--- src/rtl/sram_controller.sv ---
// Bridges 32-bit MEM-stage word accesses to a 16-bit SRAM as two halfword accesses
// (upper half first, at the even halfword address) with programmable wait states.
module sram_controller #(
    parameter int unsigned BASE_ADDR     = 1024,
    parameter int unsigned SRAM_ADDR_W   = 18,
    parameter int unsigned ACCESS_CYCLES = 2
) (
    input  logic                   clk,
    input  logic                   rst,
    input  logic [31:0]            addr,
    input  logic [31:0]            write_data,
    input  logic                   mem_read,
    input  logic                   mem_write,
    output logic [31:0]            read_data,
    output logic                   ready,
    output logic [SRAM_ADDR_W-1:0] sram_addr,
    output logic [15:0]            sram_dq_out,
    output logic                   sram_dq_oe,
    input  logic [15:0]            sram_dq_in,
    output logic                   sram_we_n
);

    typedef enum logic [1:0] {
        IDLE = 2'd0,
        HI   = 2'd1,
        LO   = 2'd2,
        DONE = 2'd3
    } state_t;

    localparam int unsigned WIDX_W   = SRAM_ADDR_W - 1;
    localparam logic [3:0]  LAST_CNT = 4'(ACCESS_CYCLES - 1);

    state_t            state_r;
    logic [3:0]        cnt_r;
    logic [WIDX_W-1:0] widx_r;
    logic [31:0]       wdata_r;
    logic              is_write_r;
    logic [15:0]       cap_hi_r;

    logic              req_s;
    logic [31:0]       offset_s;
    logic [WIDX_W-1:0] widx_s;
    logic              phase_end_s;

    // Request decode and word-index mapping; addresses below the base wrap silently.
    always_comb begin
        req_s       = mem_read | mem_write;
        offset_s    = addr - 32'(BASE_ADDR);
        widx_s      = WIDX_W'(offset_s >> 2);
        phase_end_s = (cnt_r == LAST_CNT);
    end

    // Ready drops combinationally in IDLE so the stage freezes the cycle a request appears.
    always_comb begin
        case (state_r)
            IDLE:    ready = ~req_s;
            DONE:    ready = 1'b1;
            default: ready = 1'b0;
        endcase
    end

    // Access sequencer: SRAM pins are registered and set up on the edge entering each phase.
    always_ff @(posedge clk) begin
        if (!rst) begin
            state_r     <= IDLE;
            cnt_r       <= 4'd0;
            widx_r      <= '0;
            wdata_r     <= 32'd0;
            is_write_r  <= 1'b0;
            cap_hi_r    <= 16'd0;
            read_data   <= 32'd0;
            sram_addr   <= '0;
            sram_dq_out <= 16'd0;
            sram_dq_oe  <= 1'b0;
            sram_we_n   <= 1'b1;
        end else begin
            case (state_r)
                IDLE: begin
                    if (req_s) begin
                        widx_r      <= widx_s;
                        wdata_r     <= write_data;
                        is_write_r  <= mem_write;
                        cnt_r       <= 4'd0;
                        state_r     <= HI;
                        sram_addr   <= {widx_s, 1'b0};
                        sram_dq_out <= write_data[31:16];
                        sram_dq_oe  <= mem_write;
                        sram_we_n   <= ~mem_write;
                    end
                end
                HI: begin
                    if (phase_end_s) begin
                        cnt_r       <= 4'd0;
                        state_r     <= LO;
                        sram_addr   <= {widx_r, 1'b1};
                        sram_dq_out <= wdata_r[15:0];
                        if (!is_write_r) begin
                            cap_hi_r <= sram_dq_in;
                        end
                    end else begin
                        cnt_r <= cnt_r + 4'd1;
                    end
                end
                LO: begin
                    if (phase_end_s) begin
                        cnt_r      <= 4'd0;
                        state_r    <= DONE;
                        sram_dq_oe <= 1'b0;
                        sram_we_n  <= 1'b1;
                        if (!is_write_r) begin
                            read_data <= {cap_hi_r, sram_dq_in};
                        end
                    end else begin
                        cnt_r <= cnt_r + 4'd1;
                    end
                end
                DONE: begin
                    state_r <= IDLE;
                end
                default: begin
                    state_r    <= IDLE;
                    cnt_r      <= 4'd0;
                    sram_dq_oe <= 1'b0;
                    sram_we_n  <= 1'b1;
                end
            endcase
        end
    end

endmodule

--- config.mk ---
export PLATFORM = ihp-sg13g2
export DESIGN_NAME = sram_controller
export DESIGN_NICKNAME = d
export VERILOG_FILES = /design/src/rtl/sram_controller.sv
export SDC_FILE = /design/constraint.sdc
export NUM_CORES = 1
export LEC_CHECK = 0
export ABC_AREA = 0
export BUFFER_PORTS_ARGS = -buffer_cell sg13g2_buf_2
export CAP_MARGIN = 20
export CORE_MARGIN = 25
export CORE_UTILIZATION = 38
export CTS_BUF_LIST = sg13g2_buf_16
export DETAILED_ROUTE_END_ITERATION = 10
export GPL_ROUTABILITY_DRIVEN = 1
export GPL_TIMING_DRIVEN = 0
export PLACE_DENSITY = 0.58
export SYNTH_ARGS = -nofsm -noshare
export SYNTH_HDL_FRONTEND = slang
export SYNTH_SLANG_ARGS = --single-unit
--- constraint.sdc ---
create_clock -name clk -period 3.2 [get_ports clk]
set_input_delay 0.8 -clock clk [delete_from_list [all_inputs] [get_ports clk]]
set_output_delay 0.8 -clock clk [all_outputs]
set_load 0.01 [all_outputs]
==> metrics.txt, run 1 <==
die area 0.0485 sq mm; # rows 44; synth top area cells dfrbpq_1 55%, a21oi_1 6.4%, nand2_1 6.2%; post-synth top area cell dfrbpq_1; count leader, synth dfrbpq_1; CP arrival 1.47 ns; Hold Fails Final Rpt 0; drt initial violations between 200 and 250; vias in the first global route 5884; die height approximately 220 microns; clock latency on the worst-skew pair 0.29 ns; TNS Setup 0 ns; max-fanout violation count 1; Tap Cells 0; CTS sink count around 120; Worst-Margin Slew around 0.38 ns; router iterations before antenna repair 5; Max-Cap Viols 0; Post-route DRC 0; Reg clk slew, reported paths about 0.020 ns; Pwr per Cell Area 361 mW/mm^2; setup violators final 0; post-layout instance area 0.0158 sq mm; Avg Inst Size Synth about 17 sq um; H-tree levels 5; Synth top area share 0.551; port bufs 135; Gate Count Post-Synth 646; share of the yosys chip area belonging to registers 0.551; ys flop type dfrbpq_1; synth cell count leaders 124 x dfrbpq_1, 94 x nand2_1, 78 x a21oi_1, 62 x nor3_1, 54 x nand2b_1; Initial Util 0.391; chip width 220 microns; Core Area between 0.02 and 0.03 sq mm; post-CTS setup buffers 0; fmax about 0.44 GHz; #FFs+latches synth 124; Layout area overhead 43.1%; gp weighted congestion 0.541; Avg WL per Cell 28.9 microns; CP Max Fanout 4; first-pass GRT wire length 43.1 mm; static leakage 0.891 uW; drt total wl 29.2 mm; worst-case clock buffer depth 3; critical path class in -> out; Critical Path Source Type input port; # hold bufs at CTS 0; status finished with violations; total number of vias 5475; Overflow after GRT 0; Setup crit end kind primary output; largest net degree at the start of global routing 17; initial antenna violation count 0; CTS buffer count a little under 50; clk_skew a little over 0.003 ns; Hold Path Class reg -> reg; # diodes 0; CTS root buffer buf_16; ANT nets after route 0; Final Net Count approximately 1.1k; GRT Util Overall 0.0806; Post-DP HPWL 23.5 mm; reg2reg setup slack around 1.4 ns; Worst Path Required 2.40 ns; synthesized cell area 0.0110 sq mm; failing checks max-fanout violations; Area after DPL 0.0135 sq mm; min Tclk post-route between 2 and 2.5 ns; I/O pin count 153; Netlist cell types 32; Slew HR 0.848; YS warnings 1; maximum resistive drop on vdd 8.53 mV; RSZ-0062 raised after global routing no; CTS tree built; final worst-path cycle share 0.709; count of pins over their slew limit 0; vias per inst 5.42; CTS resizes 0; fraction of layout cells with a size suffix above 1 0.238
[per-layer routing]
metal	share of wire	vias to the layer above	GRT usage	routed length, microns
Metal1	-	2929	-	-
Metal2	0.54	2464	0.200	15700
Metal3	0.44	82	0.130	12900
Metal4	0.021	0	0	622
Metal5	0	-	0	0
[through the flow]
step / worst slack (ns) / hold WS, ns / std cells / power (uW) / util
final: 0.933 / 0.286 / 1010 / 5680 / 0.559
after global routing: 0.849 / 0.305 / 1010 / 5840 / 0.559
after CTS: 0.920 / 0.284 / 1009 / 5700 / 0.559
after detailed placement: 0.918 / 0.284 / 956 / 2740 / 0.479
after global placement: 0.920 / 0.279 / 904 / 2710 / 0.466
after floorplan: 1.22 / 0.273 / 769 / 2540 / -
[critical path, stage by stage]
cell    delay (ns)
buf_2         0.07
nor4_1        0.23
or2_1         0.14
buf_1         0.10
buf_2         0.12
[layout by cell type, fill, tap and decap left out, drive strengths merged, types with 7 or more instances in the layout]
| master | n |
|---|---|
| nor4 | 7 |
| and2 | 32 |
| nor2 | 17 |
| nand2b | 55 |
| tiehi | 124 |
| buf | 299 |
| nor3 | 62 |
| o21ai | 24 |
| a221oi | 26 |
| inv | 8 |
| dfrbpq | 124 |
| nand2 | 104 |
| a21oi | 88 |
| nand4 | 8 |
[cells by family (layout without fill, tap and decap cells)]
family / Yosys count / after routing / synth area share
AND/OR/NAND/NOR: 305 / 305 / 0.242
AO/OA/AOI/OAI: 143 / 143 / 0.137
flip-flops: 124 / 124 / 0.551
buffers and inverters: 66 / 307 / 0.0596
XOR/XNOR: 6 / 6 / 0.00791
other: 1 / 124 / 0.000659
multiplexers: 1 / 1 / 0.00165
[final cells by class]
type,count,area [sq um]
fill,1558,12400
sequential,124,6070
multi-input combinational,455,4280
clock buffer,49,2220
timing repair buffer,188,1610
tie,124,900
buffer,62,635
clock inverter,4,21.8
inverter,4,21.8
[final timing paths]
kind	depth (start not counted)	from	to
setup / recovery	5	mem_write	ready
hold / removal	2	cap_hi_r[9]	read_data[25]
setup reg to reg	11	state_r[0]	widx_r[5]
hold reg to reg	2	cap_hi_r[9]	read_data[25]
[flip-flops by register name, summed over array words and instances (netlist names)]
register	flops
read_data	32
sram_addr	18
widx_r	17
cap_hi_r	16
sram_dq_out	16
wdata_r	16
cnt_r	4
state_r	2
is_write_r	1
sram_dq_oe	1
sram_we_n	1
[report_power, final]
part | switching (uW) | internal [uW]
Clock | 739 | 2220
Sequential | 33.4 | 2240
Combinational | 268 | 187
(Power assumes the default switching activity.)
==> inputs of run 2 (changes only) <==
- ABC_AREA: 0 -> 1
- PLACE_DENSITY: 0.58 -> 0.59
- clock period: 3.2 -> 2.3 ns (I/O delays scaled with it)
==> run 2 against run 1 <==
- the run still ends with max-fanout violations unresolved
- first-iteration DRC count is 28% lower
- wire length is 13% lower
- cell area is 6.0% lower
- sequential power is 43% higher
- clock-buffer cell count stayed put
- clock power is 37% higher
- die area is 6.0% lower
- non-clock buffer count is 34 lower
- sequential cell count stayed put
- hold slack worse by 0.0041 ns
- critical path type unchanged
- largest power group unchanged
==> metrics.txt, run 2 <==
commonest non-fill, non-tap cell in the layout buf_2 (unchanged); Critical Path Source Type input port (unchanged); clk_skew 0.00362 ns (was 0.00307 ns); cells on worst reg2reg path 9 (was 11); Pwr per Cell Area 536 mW/mm^2 (was 361 mW/mm^2); die area 0.0456 sq mm (was 0.0485 sq mm); CTS sink count 124 (unchanged); ANT nets after route 0 (unchanged); initial antenna violation count 0 (unchanged); I/O pin count 153 (unchanged); Setup crit end kind primary output (unchanged); critical path class in -> out (unchanged); final non-filler cell total 970 (was 1010); Synth top area share 0.597 (was 0.551); Slew HR 0.894 (was 0.848); placed instance count 917 (was 956); Post-route DRC 0 (unchanged); chip width 214 microns (was 220 microns); Final Net Count 1052 (was 1092); power share of the clock group 0.511 (was 0.520); port bufs 136 (was 135); ys flop type dfrbpq_1 (unchanged); Overflow after GRT 0 (unchanged); Worst-Margin Slew 0.267 ns (was 0.380 ns); CTS root buffer buf_16 (unchanged); reg2reg setup slack 0.85 ns (was 1.36 ns); Sw Share 0.181 (was 0.183); Post-DP HPWL 20.4 mm (was 23.5 mm); die height 214 microns (was 220 microns); Tap Cells 0 (unchanged); Worst Path Required 1.73 ns (was 2.40 ns); synth top area cells dfrbpq_1 60%, a21oi_1 11%, o21ai_1 10% (was dfrbpq_1 55%, a21oi_1 6.4%, nand2_1 6.2%); Avg WL per Cell 26.2 microns (was 28.9 microns); Largest Register read_data (unchanged); sequential share of power 0.408 (was 0.400); Avg Inst Size Synth 16.4 sq um (was 17.1 sq um); # diodes 0 (unchanged); Layout area overhead 45.7% (was 43.1%); post-synth top area cell dfrbpq_1 (unchanged); fraction of layout cells with a size suffix above 1 0.222 (was 0.238); CP arrival 1.11 ns (was 1.47 ns); Hold Path Class reg -> reg (unchanged); count of pins over their slew limit 0 (unchanged); Reg2Reg Launch Point cnt_r[0] (was state_r[0]); most frequent cells in the layout 151 x buf_2, 124 x dfrbpq_1, 124 x tiehi (was 155 x buf_2, 124 x dfrbpq_1, 124 x tiehi); vias in the first global route 5245 (was 5884); Netlist cell types 27 (was 32); Reg clk slew, reported paths 0.02 ns (about the same); Int Pwr 6500 uW (was 4640 uW); # hold bufs at CTS 0 (unchanged); YS warnings 1 (unchanged); H-tree levels 5 (unchanged); Worst Hold Launch read_data[7] (was cap_hi_r[9]); worst hold path cell count 2 (unchanged); fin worst setup slack 0.616 ns (was 0.933 ns); failing checks max-fanout violations (unchanged); RSZ-0062 raised after global routing no (unchanged); drt initial violations 180 (was 249); reg-to-reg endpoint read_data[21] (was widx_r[5]); Max-Cap Viols 0 (unchanged); final worst-path cycle share 0.732; min Tclk post-route 1.68 ns; total number of vias 4912 (was 5475); static leakage 0.794 uW (was 0.891 uW); setup violators final 0 (unchanged); first-pass GRT wire length 37.4 mm (was 43.1 mm); CTS resizes 0 (unchanged); GRT Util Overall 0.0749 (was 0.0806); Largest regs read_data x32, sram_addr x18, widx_r x17 (unchanged); pre-CTS setup slack 0.549 ns (was 0.918 ns); maximum resistive drop on vdd 10.1 mV (was 8.53 mV); CP Max Fanout 5 (was 4); router iterations before antenna repair 4 (was 5); Core Area 0.0258 sq mm (was 0.0282 sq mm); status finished with violations (unchanged); vias per inst 5.06 (was 5.42); CTS tree built (unchanged); count leader, synth dfrbpq_1 (unchanged); max-fanout violation count 1 (unchanged); clock latency on the worst-skew pair 0.28 ns (was 0.29 ns); CTS buffer count 49 (unchanged); Logic pwr share 0.081 (was 0.080); Gate Count Post-Synth 620 (was 646); drt total wl 25.4 mm (was 29.2 mm); post-CTS setup buffers 0 (unchanged); max FFs per register 32 (unchanged); share of the yosys chip area belonging to registers 0.597 (was 0.551); Initial Util 0.394 (was 0.391); Sw Pwr 1440 uW (was 1040 uW); fmax 0.594 GHz; largest net degree at the start of global routing 17 (unchanged); worst-case clock buffer depth 3 (unchanged); synth cell count leaders 124 x dfrbpq_1, 121 x a21oi_1, 117 x o21ai_1, 99 x inv_1, 44 x nand2_1 (was 124 x dfrbpq_1, 94 x nand2_1, 78 x a21oi_1, 62 x nor3_1, 54 x nand2b_1); synthesized cell area 0.0102 sq mm (was 0.0110 sq mm); number of fill cells 1433 (was 1558); #FFs+latches synth 124 (unchanged); hold endpoint read_data[7] (was read_data[25]); # rows 42 (was 44); Hold Fails Final Rpt 0 (unchanged); gp weighted congestion 0.552 (was 0.541); TNS Setup 0 ns (unchanged)
==> run 2: cell count changes in the layout (fill, tap and decap cells not counted), moves of 32 or more <==
cell / change
a21oi_1: +43
o21ai_1: +93
inv_1: +95
nor3_1: -59
nand2b_1: -50
nand2_1: -50
and2_1: -32
==> run 2: logic make-up after synthesis <==
| logic type | synth area share |
|---|---|
| XOR/XNOR | 0.00714 |
| flip-flops | 0.597 |
| AND/OR/NAND/NOR | 0.0860 |
| AO/OA/AOI/OAI | 0.215 |
| other | 0.000714 |
| buffers and inverters | 0.0935 |
==> run 2: final cells by class <==
class,instances,area [sq um],area share
Multi-Input combinational cell,353,3140,0.212
Inverter,100,546,0.0369
Sequential cell,124,6070,0.410
Clock buffer,49,2220,0.150
Buffer,42,405,0.0273
Timing Repair Buffer,174,1510,0.102
Tie cell,124,900,0.0607
Clock inverter,4,21.8,0.00147
==> run 2: power by group through the flow <==
stage	registers [uW]	logic, uW	clock network [uW]
6_report	3240	644	4060
5_1_grt	3250	726	4210
2_1_floorplan	3260	332	0
3_3_place_gp	3250	609	0
3_5_place_dp	3250	648	0
4_1_cts	3240	651	4090
==> run 2: worst max-delay path by stage <==
stage	from	end	slack, ns	cells past startpoint
5_1_grt	mem_write	ready	0.56	5
3_3_place_gp	mem_write	ready	0.58	5
6_report	mem_write	ready	0.62	5
4_1_cts	mem_write	ready	0.59	5
2_1_floorplan	mem_write	ready	0.87	3
3_5_place_dp	mem_write	wdata_r[8]	0.55	9
==> run 2: worst max-delay path, stage by stage <==
cell and delay [ns]:
buf_2 0.08, nor2_1 0.07, inv_1 0.06, a21oi_1 0.18, buf_2 0.15
==> run 2: through the flow <==
stage / hold slack [ns] / area (sq um) / util / power, uW
2_1_floorplan: 0.268 / 11100 / - / 3600
3_3_place_gp: 0.276 / 12300 / 0.476 / 3860
3_5_place_dp: 0.279 / 12600 / 0.487 / 3900
4_1_cts: 0.285 / 14800 / 0.573 / 7980
5_1_grt: 0.296 / 14800 / 0.573 / 8180
6_report: 0.282 / 14800 / 0.573 / 7940
==> run 2: metal layers <==
metal	up-vias	routed length [microns]	global-route usage
Metal1	2706	-	-
Metal2	2156	13400	0.180
Metal3	50	11600	0.125
Metal4	0	312	0
Metal5	-	0	0
